This run uses the IHP SG13G2 PDK with a modified .lib file. The gates' delay, capacitance and power values were changed, so the results differ from those of the original IHP SG13G2. The other PDK files (.lef, .gds, wire RC) are unchanged.

### config.mk
export PLATFORM = ihp-sg13g2
export DESIGN_NAME = frame_commit_ctrl_flat
export DESIGN_NICKNAME = d
export VERILOG_FILES = /design/src/rtl/gpu_pkg.sv /design/src/rtl/frame_commit_ctrl_if.sv /design/src/rtl/sync2.sv /design/src/rtl/frame_commit_ctrl.sv /design/src/flat_wrapper.sv
export SDC_FILE = /design/constraint.sdc
export NUM_CORES = 1
export LEC_CHECK = 0
export BUFFER_PORTS_ARGS = -buffer_cell sg13g2_buf_2
export CORE_MARGIN = 17
export CORE_UTILIZATION = 33
export CTS_CLUSTER_SIZE = 4
export DETAILED_ROUTE_END_ITERATION = 8
export GPL_TIMING_DRIVEN = 0
export LIB_FILES = /design/modified/sg13g2_stdcell_typ_1p20V_25C.lib
export SLEW_MARGIN = 20
export SYNTH_ARGS = -nofsm -noshare
export SYNTH_HDL_FRONTEND = slang
export SYNTH_SLANG_ARGS = --single-unit
### constraint.sdc
create_clock -name clk -period 1.05 [get_ports clk]
set_input_delay 0.0525 -clock clk [delete_from_list [all_inputs] [get_ports clk]]
set_output_delay 0.0525 -clock clk [all_outputs]
set_load 0.1 [all_outputs]
### src/rtl/gpu_pkg.sv
// rtl/gpu_pkg.sv - shared VGA timing, packed polygon widths and commit FSM encoding
package gpu_pkg;

    localparam int VGA_H_ACTIVE = 640;
    localparam int VGA_H_TOTAL  = 800;
    localparam int VGA_V_ACTIVE = 480;
    localparam int VGA_V_TOTAL  = 525;

    localparam int COLOR_W  = 6;
    localparam int X_W      = 7;
    localparam int Y_W      = 6;
    localparam int NPOLY    = 2;
    localparam int PCOLOR_W = COLOR_W * NPOLY;
    localparam int VX_W     = X_W * NPOLY;
    localparam int VY_W     = Y_W * NPOLY;

    typedef enum logic [1:0] {
        ST_IDLE    = 2'd0,
        ST_PENDING = 2'd1,
        ST_COMMIT  = 2'd2
    } commit_state_t;

    // Field order matches the frontend's sh_* port order; dirty compares the whole word.
    typedef struct packed {
        logic [COLOR_W-1:0]  bg_color;
        logic [PCOLOR_W-1:0] poly_color;
        logic [VX_W-1:0]     v0_x;
        logic [VY_W-1:0]     v0_y;
        logic [VX_W-1:0]     v1_x;
        logic [VY_W-1:0]     v1_y;
        logic [VX_W-1:0]     v2_x;
        logic [VY_W-1:0]     v2_y;
        logic [NPOLY-1:0]    poly_en;
    } frame_t;

endpackage

### src/rtl/frame_commit_ctrl_if.sv
// rtl/frame_commit_ctrl_if.sv - shadow (frontend) and committed (rasterizer) polygon buses
interface frame_commit_ctrl_if;
    import gpu_pkg::*;

    logic [COLOR_W-1:0]  sh_bg_color,   act_bg_color;
    logic [PCOLOR_W-1:0] sh_poly_color, act_poly_color;
    logic [VX_W-1:0]     sh_v0_x,       act_v0_x;
    logic [VY_W-1:0]     sh_v0_y,       act_v0_y;
    logic [VX_W-1:0]     sh_v1_x,       act_v1_x;
    logic [VY_W-1:0]     sh_v1_y,       act_v1_y;
    logic [VX_W-1:0]     sh_v2_x,       act_v2_x;
    logic [VY_W-1:0]     sh_v2_y,       act_v2_y;
    logic [NPOLY-1:0]    sh_poly_en,    act_poly_en;

    modport master (
        output sh_bg_color, sh_poly_color, sh_v0_x, sh_v0_y, sh_v1_x, sh_v1_y,
               sh_v2_x, sh_v2_y, sh_poly_en,
        input  act_bg_color, act_poly_color, act_v0_x, act_v0_y, act_v1_x, act_v1_y,
               act_v2_x, act_v2_y, act_poly_en
    );

    modport slave (
        input  sh_bg_color, sh_poly_color, sh_v0_x, sh_v0_y, sh_v1_x, sh_v1_y,
               sh_v2_x, sh_v2_y, sh_poly_en,
        output act_bg_color, act_poly_color, act_v0_x, act_v0_y, act_v1_x, act_v1_y,
               act_v2_x, act_v2_y, act_poly_en
    );

endinterface

### src/rtl/sync2.sv
// rtl/sync2.sv - two-flop synchronizer for an asynchronous single-bit input
module sync2 #(
    parameter logic RST_VAL = 1'b0
) (
    input  logic clk,
    input  logic rst_n,
    input  logic d,
    output logic q
);

    logic meta;

    always_ff @(posedge clk) begin
        if (!rst_n) begin
            meta <= RST_VAL;
            q    <= RST_VAL;
        end else begin
            meta <= d;
            q    <= meta;
        end
    end

endmodule

### src/rtl/frame_commit_ctrl.sv
// rtl/frame_commit_ctrl.sv - blanking-gated SPI load enable and tear-free polygon commit (stats: FRAME_COMMIT_STATS_EN)
module frame_commit_ctrl
    import gpu_pkg::*;
#(
    parameter int H_ACTIVE = VGA_H_ACTIVE,
    parameter int H_TOTAL  = VGA_H_TOTAL,
    parameter int V_ACTIVE = VGA_V_ACTIVE,
    parameter int V_TOTAL  = VGA_V_TOTAL
) (
    input  logic                 clk,
    input  logic                 rst_n,
    input  logic [9:0]           hpos,
    input  logic [9:0]           vpos,
    input  logic                 display_en,
    input  logic                 spi_cs_n,
    output logic                 en_load,
    output logic                 commit_pulse,
    output logic                 commit_pending,
`ifdef FRAME_COMMIT_STATS_EN
    output logic [3:0]           missed_cnt,
    output logic [7:0]           commit_cnt,
`endif
    frame_commit_ctrl_if.slave   fb
);

    localparam logic [9:0] HA = 10'(H_ACTIVE);
    localparam logic [9:0] HL = 10'(H_TOTAL - 1);
    localparam logic [9:0] VA = 10'(V_ACTIVE);
    localparam logic [9:0] VL = 10'(V_TOTAL - 1);

    logic          cs_s;
    logic          spi_idle;
    logic          load_hold;
    logic          blank;
    logic          vblank_start;
    logic          frame_end;
    logic          dirty;
    frame_t        sh_f;
    frame_t        act_q;
    commit_state_t state;

    sync2 #(.RST_VAL(1'b1)) u_cs_sync (
        .clk   (clk),
        .rst_n (rst_n),
        .d     (spi_cs_n),
        .q     (cs_s)
    );

    assign spi_idle     = cs_s;
    assign blank        = (hpos >= HA) | (vpos >= VA);
    assign vblank_start = (hpos == 10'd0) & (vpos == VA);
    assign frame_end    = (hpos == HL) & (vpos == VL);

    assign sh_f = {fb.sh_bg_color, fb.sh_poly_color, fb.sh_v0_x, fb.sh_v0_y,
                   fb.sh_v1_x, fb.sh_v1_y, fb.sh_v2_x, fb.sh_v2_y, fb.sh_poly_en};
    assign dirty = (sh_f != act_q);

    assign fb.act_bg_color   = act_q.bg_color;
    assign fb.act_poly_color = act_q.poly_color;
    assign fb.act_v0_x       = act_q.v0_x;
    assign fb.act_v0_y       = act_q.v0_y;
    assign fb.act_v1_x       = act_q.v1_x;
    assign fb.act_v1_y       = act_q.v1_y;
    assign fb.act_v2_x       = act_q.v2_x;
    assign fb.act_v2_y       = act_q.v2_y;
    assign fb.act_poly_en    = act_q.poly_en;

    // A transfer that began while loads were allowed keeps en_load up until CS releases.
    always_ff @(posedge clk) begin
        if (!rst_n) begin
            en_load   <= 1'b0;
            load_hold <= 1'b0;
        end else begin
            en_load <= ~display_en | blank | load_hold;
            if (cs_s)
                load_hold <= 1'b0;
            else if (en_load)
                load_hold <= 1'b1;
        end
    end

    // act_q is written on the PENDING->COMMIT edge, so the COMMIT cycle is the one
    // where the new values and commit_pulse are both visible.
    always_ff @(posedge clk) begin
        if (!rst_n) begin
            state          <= ST_IDLE;
            act_q          <= '0;
            commit_pulse   <= 1'b0;
            commit_pending <= 1'b0;
`ifdef FRAME_COMMIT_STATS_EN
            missed_cnt     <= 4'd0;
            commit_cnt     <= 8'd0;
`endif
        end else begin
            commit_pulse <= 1'b0;
            case (state)
                ST_IDLE: begin
                    if (dirty && (!display_en || vblank_start)) begin
                        state          <= ST_PENDING;
                        commit_pending <= 1'b1;
                    end
                end
                ST_PENDING: begin
                    if (spi_idle && !load_hold) begin
                        state          <= ST_COMMIT;
                        commit_pending <= 1'b0;
                        commit_pulse   <= 1'b1;
                        act_q          <= sh_f;
`ifdef FRAME_COMMIT_STATS_EN
                        commit_cnt     <= commit_cnt + 8'd1;
`endif
                    end else if (frame_end) begin
                        state          <= ST_IDLE;
                        commit_pending <= 1'b0;
`ifdef FRAME_COMMIT_STATS_EN
                        if (missed_cnt != 4'hf)
                            missed_cnt <= missed_cnt + 4'd1;
`endif
                    end
                end
                ST_COMMIT: begin
                    state <= ST_IDLE;
                end
                default: begin
                    state          <= ST_IDLE;
                    commit_pending <= 1'b0;
                end
            endcase
        end
    end

endmodule

### src/flat_wrapper.sv
// flat-port wrapper written by rule: the top's interface ports become plain ports
module frame_commit_ctrl_flat import gpu_pkg::*;
#(
    parameter int H_ACTIVE = VGA_H_ACTIVE,
    parameter int H_TOTAL  = VGA_H_TOTAL,
    parameter int V_ACTIVE = VGA_V_ACTIVE,
    parameter int V_TOTAL  = VGA_V_TOTAL
)
  (clk, rst_n, hpos, vpos, display_en, spi_cs_n, en_load, commit_pulse, commit_pending, fb_sh_bg_color, fb_sh_poly_color, fb_sh_v0_x, fb_sh_v0_y, fb_sh_v1_x, fb_sh_v1_y, fb_sh_v2_x, fb_sh_v2_y, fb_sh_poly_en, fb_act_bg_color, fb_act_poly_color, fb_act_v0_x, fb_act_v0_y, fb_act_v1_x, fb_act_v1_y, fb_act_v2_x, fb_act_v2_y, fb_act_poly_en);
  frame_commit_ctrl_if fb_i ();
  input  logic clk;
  input  logic rst_n;
  input  logic [9:0] hpos;
  input  logic [9:0] vpos;
  input  logic display_en;
  input  logic spi_cs_n;
  output logic en_load;
  output logic commit_pulse;
  output logic commit_pending;
  input wire logic [$bits(fb_i.sh_bg_color)-1:0] fb_sh_bg_color;
  input wire logic [$bits(fb_i.sh_poly_color)-1:0] fb_sh_poly_color;
  input wire logic [$bits(fb_i.sh_v0_x)-1:0] fb_sh_v0_x;
  input wire logic [$bits(fb_i.sh_v0_y)-1:0] fb_sh_v0_y;
  input wire logic [$bits(fb_i.sh_v1_x)-1:0] fb_sh_v1_x;
  input wire logic [$bits(fb_i.sh_v1_y)-1:0] fb_sh_v1_y;
  input wire logic [$bits(fb_i.sh_v2_x)-1:0] fb_sh_v2_x;
  input wire logic [$bits(fb_i.sh_v2_y)-1:0] fb_sh_v2_y;
  input wire logic [$bits(fb_i.sh_poly_en)-1:0] fb_sh_poly_en;
  output wire logic [$bits(fb_i.act_bg_color)-1:0] fb_act_bg_color;
  output wire logic [$bits(fb_i.act_poly_color)-1:0] fb_act_poly_color;
  output wire logic [$bits(fb_i.act_v0_x)-1:0] fb_act_v0_x;
  output wire logic [$bits(fb_i.act_v0_y)-1:0] fb_act_v0_y;
  output wire logic [$bits(fb_i.act_v1_x)-1:0] fb_act_v1_x;
  output wire logic [$bits(fb_i.act_v1_y)-1:0] fb_act_v1_y;
  output wire logic [$bits(fb_i.act_v2_x)-1:0] fb_act_v2_x;
  output wire logic [$bits(fb_i.act_v2_y)-1:0] fb_act_v2_y;
  output wire logic [$bits(fb_i.act_poly_en)-1:0] fb_act_poly_en;
  assign fb_i.sh_bg_color = fb_sh_bg_color;
  assign fb_i.sh_poly_color = fb_sh_poly_color;
  assign fb_i.sh_v0_x = fb_sh_v0_x;
  assign fb_i.sh_v0_y = fb_sh_v0_y;
  assign fb_i.sh_v1_x = fb_sh_v1_x;
  assign fb_i.sh_v1_y = fb_sh_v1_y;
  assign fb_i.sh_v2_x = fb_sh_v2_x;
  assign fb_i.sh_v2_y = fb_sh_v2_y;
  assign fb_i.sh_poly_en = fb_sh_poly_en;
  assign fb_act_bg_color = fb_i.act_bg_color;
  assign fb_act_poly_color = fb_i.act_poly_color;
  assign fb_act_v0_x = fb_i.act_v0_x;
  assign fb_act_v0_y = fb_i.act_v0_y;
  assign fb_act_v1_x = fb_i.act_v1_x;
  assign fb_act_v1_y = fb_i.act_v1_y;
  assign fb_act_v2_x = fb_i.act_v2_x;
  assign fb_act_v2_y = fb_i.act_v2_y;
  assign fb_act_poly_en = fb_i.act_poly_en;
  frame_commit_ctrl #(.H_ACTIVE(H_ACTIVE), .H_TOTAL(H_TOTAL), .V_ACTIVE(V_ACTIVE), .V_TOTAL(V_TOTAL)) u_core (.clk(clk), .rst_n(rst_n), .hpos(hpos), .vpos(vpos), .display_en(display_en), .spi_cs_n(spi_cs_n), .en_load(en_load), .commit_pulse(commit_pulse), .commit_pending(commit_pending), .fb(fb_i));
endmodule
### ihp-sg13g2_excerpts/config.mk
# Excerpt of ihp-sg13g2/config.mk
# The design's config.mk overrides what is set with ?=.
export DONT_USE_CELLS += \
sg13g2_lgcp_1 \
sg13g2_sighold \
sg13g2_slgcp_1 \
sg13g2_dfrbp_2
export IO_PLACER_V ?= Metal2
export IO_PLACER_H ?= Metal3
export MIN_ROUTING_LAYER    ?= Metal2
export MAX_ROUTING_LAYER    ?= Metal5
### ihp-sg13g2_excerpts/tech.lef
# Excerpt of ihp-sg13g2/lef/sg13g2_tech.lef
LAYER Metal2
  TYPE ROUTING ;
  DIRECTION VERTICAL ;
  PITCH 0.48 ;
  WIDTH 0.20 ;
END Metal2
LAYER Metal3
  TYPE ROUTING ;
  DIRECTION HORIZONTAL ;
  PITCH 0.42 ;
  WIDTH 0.20 ;
END Metal3
LAYER Metal4
  TYPE ROUTING ;
  DIRECTION VERTICAL ;
  PITCH 0.48 ;
  WIDTH 0.20 ;
END Metal4
LAYER Metal5
  TYPE ROUTING ;
  DIRECTION HORIZONTAL ;
  PITCH 0.42 ;
  WIDTH 0.20 ;
END Metal5
# Excerpt of ihp-sg13g2/lef/sg13g2_stdcell.lef
SITE CoreSite
  CLASS CORE ;
  SIZE 0.48 BY 3.78 ;
END CoreSite
### ihp-sg13g2_excerpts/setRC.tcl
# Excerpt of ihp-sg13g2/setRC.tcl
# Resistance in kohm and capacitance in pF, per um of wire. Final timing uses extracted values instead.
set_layer_rc -layer Metal2 -resistance 2.53519E-03 -capacitance 1.69121E-04
set_layer_rc -layer Metal3 -resistance 1.54329E-03 -capacitance 1.82832E-04
set_layer_rc -layer Metal4 -resistance 6.31424E-04 -capacitance 1.66454E-04
set_layer_rc -layer Metal5 -resistance 6.84051E-04 -capacitance 8.57431E-05
set_wire_rc -signal -resistance 2.07259E-03 -capacitance 1.73072E-04
set_wire_rc -clock -resistance 2.48603E-03 -capacitance 1.44812E-04
### ihp-sg13g2_excerpts/modified/cells.lib
/* Modified .lib (not the original IHP SG13G2 values) */
/* Excerpt of the modified library that the flow read. It holds, for a selection of cell families,
   the type with the most total area after synthesis of the first run. Some cells of the worst setup
   path after synthesis of the first run are included. Some of that path's arcs have their delay
   table, with only the index points near the path's slews and loads. Where several tables fit an
   arc's edges, the slowest sets its delay; tables that set no delay on this path are left out.
   Further tables are examples, with their first few index points only. Other cells, attributes and
   tables are omitted. */
/* /design/modified/sg13g2_stdcell_typ_1p20V_25C.lib (modified) */
library (sg13g2_stdcell_typ_1p20V_25C) {
  delay_model : table_lookup;
  capacitive_load_unit (1,pf);
  leakage_power_unit : "1pW";
  time_unit : "1ns";
  voltage_unit : "1V";
  nom_voltage : 1.2;
  power_lut_template (POWER_7x7ds1) {
    variable_1 : input_transition_time;
    variable_2 : total_output_net_capacitance;
  }
  lu_table_template (TIMING_DELAY_7x7ds1) {
    variable_1 : input_net_transition;
    variable_2 : total_output_net_capacitance;
  }
  power_lut_template (passive_POWER_7x1ds1) {
    variable_1 : input_transition_time;
  }
  cell (sg13g2_a21oi_1) {
    area : 9.072;
    cell_leakage_power : 193.466;
    pin (Y) {
      direction : "output";
      function : "!((A1*A2)+B1)";
      timing () {
        related_pin : "A2";
        timing_sense : negative_unate;
        timing_type : combinational;
        cell_fall (TIMING_DELAY_7x7ds1) {
          index_1 ("0.0966, 0.174");
          index_2 ("0.001, 0.0234");
          values ( \
            "0.0725252, 0.175583", \
            "0.0914559, 0.207923" \
          );
        }
      }
    }
    pin (A1) {
      direction : "input";
      capacitance : 0.00280295;
    }
    pin (A2) {
      direction : "input";
      capacitance : 0.00283603;
    }
    pin (B1) {
      direction : "input";
      capacitance : 0.00267681;
    }
  }
  cell (sg13g2_and2_1) {
    area : 9.072;
    cell_leakage_power : 185.774;
    pin (X) {
      direction : "output";
      function : "(A*B)";
      timing () {
        related_pin : "A";
        timing_sense : positive_unate;
        timing_type : combinational;
        cell_rise (TIMING_DELAY_7x7ds1) {
          index_1 ("0.0186, 0.0966");
          index_2 ("0.001, 0.0234, 0.039");
          values ( \
            "0.0503861, 0.102662, 0.135877", \
            "0.0748503, 0.127866, 0.161023" \
          );
        }
      }
    }
    pin (A) {
      direction : "input";
      capacitance : 0.00266969;
    }
    pin (B) {
      direction : "input";
      capacitance : 0.00266293;
    }
  }
  cell (sg13g2_buf_8) {
    area : 23.5872;
    cell_leakage_power : 706.544;
    pin (X) {
      direction : "output";
      function : "A";
      timing () {
        related_pin : "A";
        timing_sense : positive_unate;
        timing_type : combinational;
        cell_rise (TIMING_DELAY_7x7ds1) {
          index_1 ("0.0186, 0.0966, 0.174");
          index_2 ("0.001, 0.1872");
          values ( \
            "0.0597813, 0.137721", \
            "0.100236, 0.179434", \
            "0.126555, 0.207854" \
          );
        }
      }
    }
    pin (A) {
      direction : "input";
      capacitance : 0.0121634;
    }
  }
  cell (sg13g2_dfrbpq_1) {
    area : 48.9888;
    cell_leakage_power : 724.933;
    pin (Q) {
      direction : "output";
      function : "IQ";
      timing () {
        related_pin : "CLK";
        timing_sense : non_unate;
        timing_type : rising_edge;
        cell_rise (TIMING_DELAY_7x7ds1) {
          index_1 ("0.0186, 0.0966");
          index_2 ("0.0648, 0.108, 0.18");
          values ( \
            "0.407458, 0.552104, 0.793108", \
            "0.453322, 0.598063, 0.839221" \
          );
        }
      }
    }
    pin (CLK) {
      direction : "input";
      capacitance : 0.00379446;
      internal_power () {
        rise_power (passive_POWER_7x1ds1) {
          index_1 ("0.0186, 0.0966, 0.174");
          values ( \
            "0.00751182, 0.00724914, 0.00726709" \
          );
        }
      }
    }
    pin (D) {
      direction : "input";
      capacitance : 0.00194488;
    }
    pin (RESET_B) {
      direction : "input";
      capacitance : 0.00696872;
    }
    ff (IQ,IQN) {
      clear : "RESET_B'";
      clocked_on : "CLK";
      next_state : "D";
    }
  }
  cell (sg13g2_inv_1) {
    area : 5.4432;
    cell_leakage_power : 88.2045;
    pin (Y) {
      direction : "output";
      function : "!(A)";
      timing () {
        related_pin : "A";
        timing_sense : negative_unate;
        timing_type : combinational;
        cell_rise (TIMING_DELAY_7x7ds1) {
          index_1 ("0.0186, 0.0966, 0.174");
          index_2 ("0.001, 0.0234, 0.039");
          values ( \
            "0.0240607, 0.0993294, 0.14992", \
            "0.0466051, 0.149033, 0.20164", \
            "0.0578674, 0.188405, 0.247147" \
          );
        }
      }
    }
    pin (A) {
      direction : "input";
      capacitance : 0.00384238;
    }
  }
  cell (sg13g2_nand2b_1) {
    area : 9.072;
    cell_leakage_power : 158.2;
    pin (Y) {
      direction : "output";
      function : "!(!A_N*B)";
      internal_power () {
        related_pin : "B";
        rise_power (POWER_7x7ds1) {
          index_1 ("0.0186, 0.0966, 0.174");
          index_2 ("0.001, 0.0234");
          values ( \
            "0.00207782, 0.00223354", \
            "0.00193069, 0.00209939", \
            "0.0020633, 0.00203803" \
          );
        }
      }
    }
    pin (A_N) {
      direction : "input";
      capacitance : 0.00233187;
    }
    pin (B) {
      direction : "input";
      capacitance : 0.00314638;
    }
  }
  cell (sg13g2_nand4_1) {
    area : 10.8864;
    pin (Y) {
      direction : "output";
      function : "!(A*B*C*D)";
      timing () {
        related_pin : "D";
        timing_sense : negative_unate;
        timing_type : combinational;
        cell_fall (TIMING_DELAY_7x7ds1) {
          index_1 ("0.0966, 0.174, 0.3294");
          index_2 ("0.001, 0.0234, 0.039");
          values ( \
            "0.125113, 0.333483, 0.474829", \
            "0.145475, 0.360451, 0.502417", \
            "0.175363, 0.407117, 0.552652" \
          );
        }
      }
    }
    pin (A) {
      direction : "input";
      capacitance : 0.00298587;
    }
    pin (B) {
      direction : "input";
      capacitance : 0.00313075;
    }
    pin (C) {
      direction : "input";
      capacitance : 0.00315023;
    }
    pin (D) {
      direction : "input";
      capacitance : 0.00311931;
    }
  }
  cell (sg13g2_nor4_2) {
    area : 21.7728;
    cell_leakage_power : 231.461;
    pin (Y) {
      direction : "output";
      function : "!(A+B+C+D)";
      timing () {
        related_pin : "A";
        timing_sense : negative_unate;
        timing_type : combinational;
        cell_rise (TIMING_DELAY_7x7ds1) {
          index_1 ("0.0186, 0.0966, 0.174, 0.3294");
          index_2 ("0.001, 0.0468, 0.078");
          values ( \
            "0.115652, 0.401559, 0.593314", \
            "0.142126, 0.428605, 0.621048", \
            "0.159447, 0.44892, 0.641582", \
            "0.182974, 0.484613, 0.677905" \
          );
        }
      }
    }
    pin (A) {
      direction : "input";
      capacitance : 0.00581647;
    }
    pin (B) {
      direction : "input";
      capacitance : 0.00577433;
    }
    pin (C) {
      direction : "input";
      capacitance : 0.00572878;
    }
    pin (D) {
      direction : "input";
      capacitance : 0.00558931;
    }
  }
  cell (sg13g2_o21ai_1) {
    area : 9.072;
    cell_leakage_power : 131.706;
    pin (Y) {
      direction : "output";
      function : "!((A1+A2)*B1)";
      timing () {
        related_pin : "A2";
        timing_sense : negative_unate;
        timing_type : combinational;
        cell_rise (TIMING_DELAY_7x7ds1) {
          index_1 ("0.0966, 0.174, 0.3294");
          index_2 ("0.001, 0.0234");
          values ( \
            "0.0914133, 0.262072", \
            "0.112884, 0.298267", \
            "0.143859, 0.365552" \
          );
        }
      }
    }
    pin (A1) {
      direction : "input";
      capacitance : 0.00377614;
    }
    pin (A2) {
      direction : "input";
      capacitance : 0.00374147;
    }
    pin (B1) {
      direction : "input";
      capacitance : 0.00359479;
    }
  }
  cell (sg13g2_or4_1) {
    area : 14.5152;
    cell_leakage_power : 121.627;
    pin (X) {
      direction : "output";
      function : "(A+B+C+D)";
      timing () {
        related_pin : "A";
        timing_sense : positive_unate;
        timing_type : combinational;
        cell_rise (TIMING_DELAY_7x7ds1) {
          index_1 ("0.0186, 0.0966");
          index_2 ("0.001, 0.0234");
          values ( \
            "0.05404, 0.109753", \
            "0.088504, 0.144094" \
          );
        }
      }
    }
    pin (A) {
      direction : "input";
      capacitance : 0.00269136;
    }
    pin (B) {
      direction : "input";
      capacitance : 0.00259704;
    }
    pin (C) {
      direction : "input";
      capacitance : 0.00256297;
    }
    pin (D) {
      direction : "input";
      capacitance : 0.00247758;
    }
  }
  cell (sg13g2_tiehi) {
    area : 7.2576;
    cell_leakage_power : 56.3241;
    pin (L_HI) {
      direction : "output";
      function : "1";
    }
  }
  cell (sg13g2_xnor2_1) {
    area : 14.5152;
    cell_leakage_power : 188.924;
    pin (Y) {
      direction : "output";
      function : "!(A^B)";
      timing () {
        related_pin : "A";
        timing_sense : positive_unate;
        timing_type : combinational;
        when : "B";
        cell_rise (TIMING_DELAY_7x7ds1) {
          index_1 ("0.3294, 0.6408, 1.263");
          index_2 ("0.001, 0.0234, 0.039");
          values ( \
            "0.130821, 0.191543, 0.228219", \
            "0.166377, 0.233032, 0.269541", \
            "0.213007, 0.290124, 0.327923" \
          );
        }
      }
      internal_power () {
        related_pin : "B";
        rise_power (POWER_7x7ds1) {
          index_1 ("0.0186, 0.0966");
          index_2 ("0.001, 0.0234, 0.039");
          values ( \
            "0.00890922, 0.00887219, 0.00867007", \
            "0.00853157, 0.00870813, 0.00866523" \
          );
        }
      }
    }
    pin (A) {
      direction : "input";
      capacitance : 0.00685858;
    }
    pin (B) {
      direction : "input";
      capacitance : 0.00620774;
    }
  }
}
# results with the modified .lib
Use of the excerpt's cells after synthesis of the first run:

Cells by type
* dfrbpq_1: count 106, total area 5192.8 sq um
* xnor2_1: count 92, total area 1335.4 sq um
* nand2b_1: count 110, total area 997.9 sq um
* a21oi_1: count 100, total area 907.2 sq um
* buf_8: count 14, total area 330.2 sq um
* nand4_1: count 30, total area 326.6 sq um
* nor4_2: count 4, total area 87.1 sq um
* and2_1: count 4, total area 36.3 sq um
* o21ai_1: count 4, total area 36.3 sq um
* inv_1: count 6, total area 32.7 sq um
* or4_1: count 1, total area 14.5 sq um
* tiehi: count 1, total area 7.3 sq um
* types not in the excerpt (14): count 141, total area 1108.6 sq um
* all cells: count 613, total area 10412.8 sq um

Worst setup path after synthesis of the first run, arc by arc:

Ideal clock, no wire load.

* path kind: reg2reg
* launch clock arrival: 0.0000 ns

Arcs
* dfrbpq_1: pins CLK to Q, edges rise to rise, input transition 0.0000 ns, fanout 3, output load 0.1102 pF, arc delay 0.5484 ns
* xnor2_1: pins A to Y, edges rise to rise, input transition 0.5457 ns, fanout 1, output load 0.0032 pF, arc delay 0.1620 ns
* nand4_1: pins D to Y, edges rise to fall, input transition 0.0990 ns, fanout 1, output load 0.0059 pF, arc delay 0.1712 ns
* nor4_2: pins A to Y, edges fall to rise, input transition 0.1279 ns, fanout 1, output load 0.0032 pF, arc delay 0.1632 ns
* nand4_1: pins D to Y, edges rise to fall, input transition 0.1056 ns, fanout 1, output load 0.0035 pF, arc delay 0.1511 ns
* o21ai_1: pins A2 to Y, edges fall to rise, input transition 0.1023 ns, fanout 2, output load 0.0057 pF, arc delay 0.1287 ns
* a21oi_1: pins A2 to Y, edges rise to fall, input transition 0.1065 ns, fanout 1, output load 0.0020 pF, arc delay 0.0794 ns

* arrival: 1.4041 ns
* required time: 0.8969 ns
* path slack: -0.5072 ns

# results with the modified .lib
==> metrics.md, run 1 <==
| Metric | Value |
|---|---|
| Status | finished with violations |
| Failing checks | fanout limit, setup timing |
| Max-slew violations | 0 |
| Buf/Inv on CP | 0 |
| Grt Metal4 use | 0.3354% |
| Cell count after synthesis | 613 |
| Fin crit share | 155.4% |
| Global routing Metal3 resource utilization | 16.63% |
| Largest stage delay, worst path | 0.38 ns |
| Compound-Gate Fraction of Synth Area | 9.426% |
| Antenna cell count | 0 |
| CP delay by family, top | simple AND/OR/NAND/NOR gates |
| Top cells by count, synth | nand2b_1 (110), dfrbpq_1 (106), a21oi_1 (100) |
| Storage cell area | 5376 sq um |
| DP HPWL | 25.71 mm |
| Yosys reg bits | 106 |
| Row count | 46 |
| Fill count | 1579 |
| Post-Layout Cell Count | 1130 |
| Relative slew margins | 83.88% |
| # IOs | 223 |
| Cell Area, Synth | 10410 sq um |
| Antenna violations before repair | 0 |
| Overflow left after global routing | 0 |
| Die H | 211.6 um |
| Routability cong. | 0.5636 |
| CTS HTree Levels | 4 |
| Final ANT Viol Nets | 0 |
| Synthesized area per cell | 16.99 sq um |
| CTS root buffer | buf_8 |
| Mux cell area share after synthesis | 0% |
| First-pass GRT wire length | 49.15 mm |
| Pwr per Cell Area | 616.5 nW/um^2 |
| Syn. warnings | 1 |
| Unrepaired setup endpoints after global routing | yes |
| Vias post-DR | 5838 |
| Total GRT Usage | 10.07% |
| Cts bufs inserted | 17 |
| Fin nets | 1247 |
| CP Launch Type | register |
| Pwr Total | 11470 uW |
| Primary FF master, synth | dfrbpq_1 |
| Max Fanout on Critical Path | 2 |
| Leak pwr | 0.9836 uW |
| Area occupied by multi-input gates | 5547 sq um |
| Layout cell share with drive strength beyond 1 | 52.74% |
| Clock Pin Slew Worst Setup and Hold Paths | 0.04 ns |
| GRT Metal2 Usage | 24.14% |
| Worst setup path class | reg2reg |
| Worst slew pin tran | 0.4042 ns |
| Drt first pass iters | 4 |
| Highest clock rate | 612.9 MHz |
| Area grow syn2layout | 78.62% |
| DR WL/cell | 30.20 um |
| Initial Util | 33.81% |
| Post-Place Cells | 973 |
| Layout Utilization | 60.39% |
| Most common cell in the netlist | nand2b_1 |
| Max IR drop VDD | 7.824 mV |
| WHS | 0.06015 ns |
| Reg2reg setup slack | -0.58 ns |
| Final setup fails | 102 |
| Final min period | 1.631 ns |
| Die width | 211.6 um |
| IO buf count | 222 |
| CP max-delay cell | nand4_1 |
| Pre-CTS WS | -1.419 ns |
| Clock latency on the worst-skew pair | 0.39 ns |
| Floorplan core area | 30800 sq um |
| Via density per instance | 5.166 |
| Skew final | 0.007066 ns |
| Largest net degree at the start of global routing | 17 |
| Cell taking the most area after synthesis | dfrbpq_1 |
| Hold Path Class | in2reg |
| Post-synthesis simple-gate area fraction | 22.67% |
| Final WS setup | -0.5815 ns |
| WP data arrival | 1.87 ns |
| Die ar. | 44790 sq um |
| Data required, critical path | 1.29 ns |
| Area share of the largest cell type after synthesis | 49.87% |
| CP Capture Type | register |
| Vias in the first global route | 6356 |
| Final hold vios | 0 |
| Maxcap violations | 0 |
| Max-fanout violation count | 1 |
| Clock tree buffer depth | 2 |
| Synth cell types | 26 |
| DRC | 0 |
| WL final | 34.12 mm |
| Largest family of logic cells by synthesized area | simple AND/OR/NAND/NOR gates |
| # clock sinks | 106 |
| Sequential share of the synthesized area | 49.87% |
| Xor and xnor area share after synthesis | 12.96% |
| Most Crowded Layer GR | Metal2 |
| Tapcells | 0 |
| Synth top area cells | dfrbpq_1 (50%), xnor2_1 (13%), nand2b_1 (9.6%) |
| CTS tree | done |
| Initial DRC Count | 290 |
| Worst-path cell chain | xnor2_1, nand4_1, nor4_2, nand3_1, o21ai_1, a21oi_1 |
cell usage in the layout, fill, tap and decap left out, types with 2 or more instances in the layout:
cell,instances
nor2_1,4
nand4_1,30
buf_2,226
buf_8,18
nand2b_1,110
nor4_1,5
buf_4,6
tiehi,106
nand3_1,2
nand2_2,96
and2_1,4
dfrbpq_1,5
inv_1,10
buf_1,32
a21oi_2,91
dlygate4sd3_1,106
o21ai_1,4
buf_16,51
nor3_1,5
nand2_1,3
a21oi_1,9
inv_2,2
dfrbpq_2,101
nor4_2,5
xnor2_1,92
state kept, by name, summed over array words and instances (netlist names):
name	count
u_core.fb.act_v0_x	14
u_core.fb.act_v1_x	14
u_core.fb.act_v2_x	14
u_core.fb.act_poly_color	12
u_core.fb.act_v0_y	12
u_core.fb.act_v1_y	12
u_core.fb.act_v2_y	12
u_core.fb.act_bg_color	6
u_core.fb.act_poly_en	2
u_core.state	2
u_core.commit_pending	1
u_core.commit_pulse	1
u_core.en_load	1
u_core.load_hold	1
u_core.u_cs_sync.meta	1
u_core.u_cs_sync.q	1
worst min-delay path, delay by kind of cell:
kind | cells | cell delay [ns]
simple gates | 3 | 0.30
buf+inv | 1 | 0.07
routing by layer:
metal / wire length [um] / vias to the layer above
Metal1: - / 3055
Metal2: 17930 / 2699
Metal3: 15560 / 76
Metal4: 610 / 8
Metal5: 20 / -
final cells by class:
type,instances,area share [%]
buffer,27,3.063
clock buffer,18,4.068
clock inverter,6,0.1756
inverter,6,0.1951
multi-input combinational,467,29.82
sequential,106,28.90
tie,106,4.136
timing repair buffer,394,29.64
metrics by stage:
step / instance area (sq um) / TNS (ns)
after floorplan: 11370 / -4.149
after global placement: 13390 / -19.36
after detailed placement: 13630 / -119.01
after CTS: 18310 / -30.13
after global routing: 18600 / -37.20
final: 18600 / -29.06
where the power goes:
part	switching [uW]	internal (uW)
sequential	126	3910
combinational	1470	1440
clock	1610	2910
total	3200	8260
final timing paths:
check                             start                 end  cells after the start
setup reg to reg  u_core.fb.act_v1_x[5]     u_core.state[0]                      6
hold reg to reg   u_core.u_cs_sync.meta  u_core.u_cs_sync.q                      1
hold / removal                  vpos[8]      u_core.en_load                      4
setup / recovery  u_core.fb.act_v1_x[5]     u_core.state[0]                      6
cell families after synthesis:
logic type      count (synthesis)
buf+inv                        39
compound gates                107
other cells                     1
flops                         106
simple gates                  267
xor+xnor                       93
what timing repair did:
item / 4_1_cts / 5_1_grt
endpoints found under the setup margin: 102 / 105
hold endpoints to repair: 105 / 0
setup buffers: 23 / 12
hold buffers: 106 / 0
pin swaps: 109 / 76
resized for setup: 255 / 77
Note: power is estimated with default switching activity, not from simulation.
==> run 2: changes to the inputs <==
--- a/config.mk
+++ b/config.mk
@@ -10,9 +10,9 @@
 export CORE_UTILIZATION = 33
 export CTS_CLUSTER_SIZE = 4
 export DETAILED_ROUTE_END_ITERATION = 8
+export GPL_ROUTABILITY_DRIVEN = 0
 export GPL_TIMING_DRIVEN = 0
 export LIB_FILES = /design/modified/sg13g2_stdcell_typ_1p20V_25C.lib
-export SLEW_MARGIN = 20
 export SYNTH_ARGS = -nofsm -noshare
 export SYNTH_HDL_FRONTEND = slang
 export SYNTH_SLANG_ARGS = --single-unit
==> constraint.sdc (replaced) <==
create_clock -name clk -period 1.5 [get_ports clk]
set_input_delay 0.075 -clock clk [delete_from_list [all_inputs] [get_ports clk]]
set_output_delay 0.075 -clock clk [all_outputs]
set_load 0.1 [all_outputs]
# results with the modified .lib
==> run 2 against run 1 <==
The run still ends with fanout limit, setup timing unresolved. Count of clock-buffer cells in the layout rose by 8. Maximum frequency rose by 1.9%. Clock power decreased by 28%. Via count shrank 0.15%. Design area down 12%. First-iteration DRC count decreased by 3.1%. Register-to-register slack better by 0.48 ns. Clock skew fell by 0.0030 ns. Core utilization down 7.2 points. Wire length shrank 4.0%. Die area unchanged. Sequential cell count did not move.
==> metrics.md, run 2 (synthesized netlist as in run 1, its figures left out) <==
| Metric | Value |
|---|---|
| First-pass GRT wire length | 47.67 mm |
| Die H | 211.6 um |
| Storage cell area | 5284 sq um |
| Most common cell after layout, fill and taps aside | buf_2 |
| CP max-delay cell | nand4_1 |
| Tapcells | 0 |
| CTS tree | done |
| Skew final | 0.004077 ns |
| CTS HTree Levels | 4 |
| Failing checks | fanout limit, setup timing |
| Fill count | 1749 |
| CP Capture Type | register |
| Pwr per Cell Area | 470.1 nW/um^2 |
| Post-Place Cells | 973 |
| Drt first pass iters | 4 |
| Initial DRC Count | 281 |
| Fin crit share | 106.7% |
| Final ANT Viol Nets | 0 |
| CP delay by family, top | simple AND/OR/NAND/NOR gates |
| Overflow left after global routing | 0 |
| Final min period | 1.601 ns |
| Cell area after placement | 13500 sq um |
| Layout Utilization | 53.23% |
| Final setup TNS | -0.2013 ns |
| Leak pwr | 1.037 uW |
| Max IR drop VDD | 15.89 mV |
| Vias post-DR | 5829 |
| Maxcap violations | 0 |
| DP HPWL | 25.86 mm |
| Clock tree buffer depth | 2 |
| Unrepaired setup endpoints after global routing | yes |
| Fin nets | 1224 |
| Highest clock rate | 624.6 MHz |
| Final hold vios | 0 |
| Worst-path cell chain | xnor2_1, nand4_1, nor4_2, nand3_1, o21ai_1, a21oi_1 |
| Cts bufs inserted | 17 |
| Vias in the first global route | 6102 |
| Max Fanout on Critical Path | 3 |
| Layout cell share with drive strength beyond 1 | 30.58% |
| # IOs | 223 |
| Clock latency on the worst-skew pair | 0.39 ns |
| DRC | 0 |
| Worst setup path class | reg2reg |
| Relative slew margins | 84.38% |
| Most frequent cells in the layout | buf_2 (235), nand2b_1 (110), tiehi (106), dlygate4sd3_1 (102) |
| Post-Layout Cell Count | 1115 |
| # clock sinks | 106 |
| Antenna cell count | 0 |
| DR WL/cell | 29.37 um |
| Floorplan core area | 30800 sq um |
| Final WS setup | -0.1010 ns |
| Area occupied by multi-input gates | 4736 sq um |
| Largest stage delay, worst path | 0.35 ns |
| Worst slew pin tran | 0.3916 ns |
| Hold Path Class | in2reg |
| Total GRT Usage | 9.775% |
| Final setup fails | 2 |
| Finished layout cell area | 16390 sq um |
| Pre-CTS WS | -0.8981 ns |
| Buf/Inv on CP | 0 |
| Antenna violations before repair | 0 |
| Clock Pin Slew Worst Setup and Hold Paths | 0.04 ns |
| CP Launch Type | register |
| Initial Util | 33.81% |
| Via density per instance | 5.228 |
| Max-slew violations | 0 |
| Status | finished with violations |
| Area grow syn2layout | 57.43% |
| Row count | 46 |
| Die ar. | 44790 sq um |
| IO buf count | 222 |
| Die width | 211.6 um |
| WL final | 32.74 mm |
| Largest net degree at the start of global routing | 17 |
| CTS root buffer | buf_8 |
| Data required, critical path | 1.74 ns |
| Max-fanout violation count | 1 |
| WP data arrival | 1.84 ns |
## run 2: worst reg2reg max path, stage delays in order, from the launching register on
cell and delay (ns):
dfrbpq_1 0.28, xnor2_1 0.11, nand4_1 0.35, nor4_2 0.20
nand3_1 0.24, o21ai_1 0.19, a21oi_1 0.09
## run 2: cell type report
cell class | instances | share of cell area (%)
Clock inverter | 6 | 0.1992
Inverter | 6 | 0.2103
Multi-Input combinational cell | 467 | 28.89
Buffer | 33 | 2.977
Timing Repair Buffer | 365 | 25.83
Clock buffer | 26 | 4.970
Tie cell | 106 | 4.693
Sequential cell | 106 | 32.23
## run 2: what timing repair did
action,in CTS,in global routing
hold buffers,102,0
endpoints found under the setup margin,102,82
resized for setup,41,21
hold endpoints to repair,103,0
cloned,0,0
setup buffers,7,1
pin swaps,13,6
## run 2: where the power goes
part / internal [uW] / switching, uW
Sequential: 2720 / 86.6
Combinational: 731 / 921
Clock: 2110 / 1130
Total: 5570 / 2140
## run 2: path summary, 6_finish.rpt
kind	startpoint	end	slack [ns]	cells past startpoint
worst min-delay path	display_en	u_core.commit_pending	0.04	5
worst max-delay path	u_core.fb.act_v1_y[3]	u_core.commit_pending	-0.10	6
worst max register to register	u_core.fb.act_v1_y[3]	u_core.commit_pending	-0.10	6
worst min register to register	u_core.u_cs_sync.meta	u_core.u_cs_sync.q	0.33	1
## run 2: layer usage
layer	up-vias	global-route usage, %	wire length (um)	part of all wire [%]
Metal1	3019	-	-	-
Metal2	2685	23.86	16630	51
Metal3	125	16.06	15070	46
Metal4	0	0	1043	3.2
Metal5	-	0	0	0
## run 2: metrics by stage
step	power, uW	hold WS [ns]
5_1_grt	7981	0.008881
3_5_place_dp	4211	0.2643
4_1_cts	7739	0.0005212
3_3_place_gp	4155	0.2731
2_1_floorplan	3723	0.1575
6_report	7706	0.03824
==> run 3: changes to the inputs <==
--- a/config.mk
+++ b/config.mk
@@ -7,12 +7,12 @@
 export LEC_CHECK = 0
 export BUFFER_PORTS_ARGS = -buffer_cell sg13g2_buf_2
 export CORE_MARGIN = 17
-export CORE_UTILIZATION = 33
+export CORE_UTILIZATION = 30
 export CTS_CLUSTER_SIZE = 4
 export DETAILED_ROUTE_END_ITERATION = 8
 export GPL_ROUTABILITY_DRIVEN = 0
-export GPL_TIMING_DRIVEN = 0
 export LIB_FILES = /design/modified/sg13g2_stdcell_typ_1p20V_25C.lib
+export RECOVER_POWER = 50
 export SYNTH_ARGS = -nofsm -noshare
 export SYNTH_HDL_FRONTEND = slang
 export SYNTH_SLANG_ARGS = --single-unit
# results with the modified .lib
==> run 3 against run 2 <==
The flow still finishes with violations (fanout limit, setup timing). First-iteration DRC count down 15%. Global-route usage down 1.7 points. Via count down 3.5%. Non-clock buffer count down 3. Cell count down 0.27%. Wire length down 9.9%. Hold slack better by 0.11 ns. Critical path type unchanged. Largest power group unchanged.
==> metrics.md, run 3 (synthesized netlist as in run 1, its figures left out) <==
| Metric | Value |
|---|---|
| WL Metal4 | 541 um |
| Pwr Total | 7554 uW |
| Initial DRC Count | 240 |
| Area grow syn2layout | 52.99% |
| Worst slew pin tran | 0.5197 ns |
| First-pass GRT wire length | 43.48 mm |
| Reg2reg setup slack | -0.01 ns |
| Highest clock rate | 660.6 MHz |
| Layout Utilization | 47.27% |
| # IOs | 223 |
| Most frequent cells in the layout | buf_1 (151), buf_2 (132), nand2b_1 (110), tiehi (106), dlygate4sd3_1 (102) |
| Relative slew margins | 79.27% |
| Final setup TNS | -0.02268 ns |
| CTS HTree Levels | 4 |
| WL final | 29.50 mm |
| Initial Util | 30.89% |
| Most common cell after layout, fill and taps aside | buf_1 |
| Metal3 wire len | 13.30 mm |
| Max IR drop VDD | 7.254 mV |
| Clock latency on the worst-skew pair | 0.39 ns |
| Floorplan core area | 33700 sq um |
| Final ANT Viol Nets | 0 |
| Fin crit share | 100.9% |
| IO buf count | 222 |
| Clock tree buffer depth | 2 |
| Reg2reg path depth | 7 |
| Data required, critical path | 1.73 ns |
| Failing checks | fanout limit, setup timing |
| Hold Path Class | in2reg |
| CP Capture Type | register |
| Maxcap violations | 0 |
| Cts bufs inserted | 17 |
| Final min period | 1.514 ns |
| Die H | 220.3 um |
| Capturing point of the worst reg2reg path | u_core.commit_pending |
| Overflow left after global routing | 0 |
| CTS tree | done |
| Final WS setup | -0.01370 ns |
| # clock sinks | 106 |
| Antenna cell count | 0 |
| Layout cell share with drive strength beyond 1 | 19.51% |
| Skew final | 0.007602 ns |
| Worst setup path class | reg2reg |
| Pwr per Cell Area | 474.2 nW/um^2 |
| Via density per instance | 5.058 |
| CTS root buffer | buf_8 |
| Pre-CTS WS | -0.1938 ns |
| Fin nets | 1221 |
| DR WL/cell | 26.52 um |
| Row count | 48 |
| Unrepaired setup endpoints after global routing | yes |
| Drt first pass iters | 4 |
| Antenna violations before repair | 0 |
| Die width | 220.3 um |
| Max-slew violations | 0 |
| Vias post-DR | 5624 |
| Die ar. | 48530 sq um |
| Fill count | 1998 |
| Leak pwr | 1.227 uW |
| Final setup fails | 2 |
| DRC | 0 |
| DP HPWL | 23.60 mm |
| Final hold vios | 0 |
| Vias in the first global route | 5943 |
| Max Fanout on Critical Path | 3 |
| WP data arrival | 1.75 ns |
| Clock Pin Slew Worst Setup and Hold Paths | 0.04 ns |
| Reg2reg start | u_core.fb.act_v1_x[0] |
| Status | finished with violations |
| Max Used Layer | Metal4 |
| Largest net degree at the start of global routing | 17 |
| Total GRT Usage | 8.047% |
| Crit path to | u_core.commit_pending |
| Routed Metal2 length | 15.65 mm |
| CP Launch Type | register |
| Crit path launch | u_core.fb.act_v1_x[0] |
| Max-fanout violation count | 1 |
| Tapcells | 0 |
-- run 3: cell count changes in the layout (fill, tap and decap cells not counted), moves of 6 or more --
cell / change
dfrbpq_2: -6
buf_2: -103
buf_1: +109
buf_8: -9
dfrbpq_1: +6
-- run 3: worst min path at each step --
| stage | end | slack [ns] | start | depth (start not counted) |
|---|---|---|---|---|
| 3_5_place_dp | u_core.state[1] | 0.27 | rst_n | 2 |
| 4_1_cts | u_core.state[0] | 0.14 | vpos[3] | 6 |
| 2_1_floorplan | u_core.commit_pulse | 0.16 | rst_n | 1 |
| 6_report | u_core.state[0] | 0.15 | vpos[3] | 6 |
| 3_3_place_gp | u_core.u_cs_sync.meta | 0.27 | spi_cs_n | 2 |
| 5_1_grt | u_core.state[0] | 0.17 | vpos[3] | 6 |
-- run 3: what timing repair did --
item,in CTS,in global routing
hold endpoints to repair,103,0
hold buffers,102,0
resized for setup,6,7
endpoints found under the setup margin,6,37
pin swaps,7,4
setup buffers,5,0
-- run 3: stage by stage --
step	cells	hold WS [ns]	cell area [sq um]
6_report	1112	0.1503	15930
5_1_grt	1112	0.1737	15930
4_1_cts	1112	0.1400	16100
3_5_place_dp	973	0.2683	13510
3_3_place_gp	970	0.2710	13490
2_1_floorplan	718	0.1575	11250
-- run 3: power breakdown --
part / internal, uW / switching, uW / total (uW)
Clock: 2110 / 1120 / 3230
Sequential: 2720 / 85.5 / 2810
Combinational: 643 / 873 / 1520
-- run 3: routing by layer --
metal	track usage, %	vias to the layer above
Metal5	0	-
Metal4	0	0
Metal3	13.14	96
Metal2	19.72	2523
Metal1	-	3005
-- run 3: critical path: stages, from the launching register on --
cell and delay (ns):
dfrbpq_1 0.26, xnor2_1 0.10, nand4_1 0.20, buf_1 0.16, nor3_1 0.17, nand3_1 0.21, o21ai_1 0.17, a21oi_1 0.09
-- run 3: area by class of cell --
cell class | instances | area, sq um | area share (%)
timing repair buffer | 395 | 4306 | 27.03
clock inverter | 6 | 32.66 | 0.2050
clock buffer | 26 | 814.7 | 5.114
tie | 106 | 769.3 | 4.829
multi-input combinational | 467 | 4703 | 29.52
inverter | 6 | 32.66 | 0.2050
sequential | 106 | 5273 | 33.10
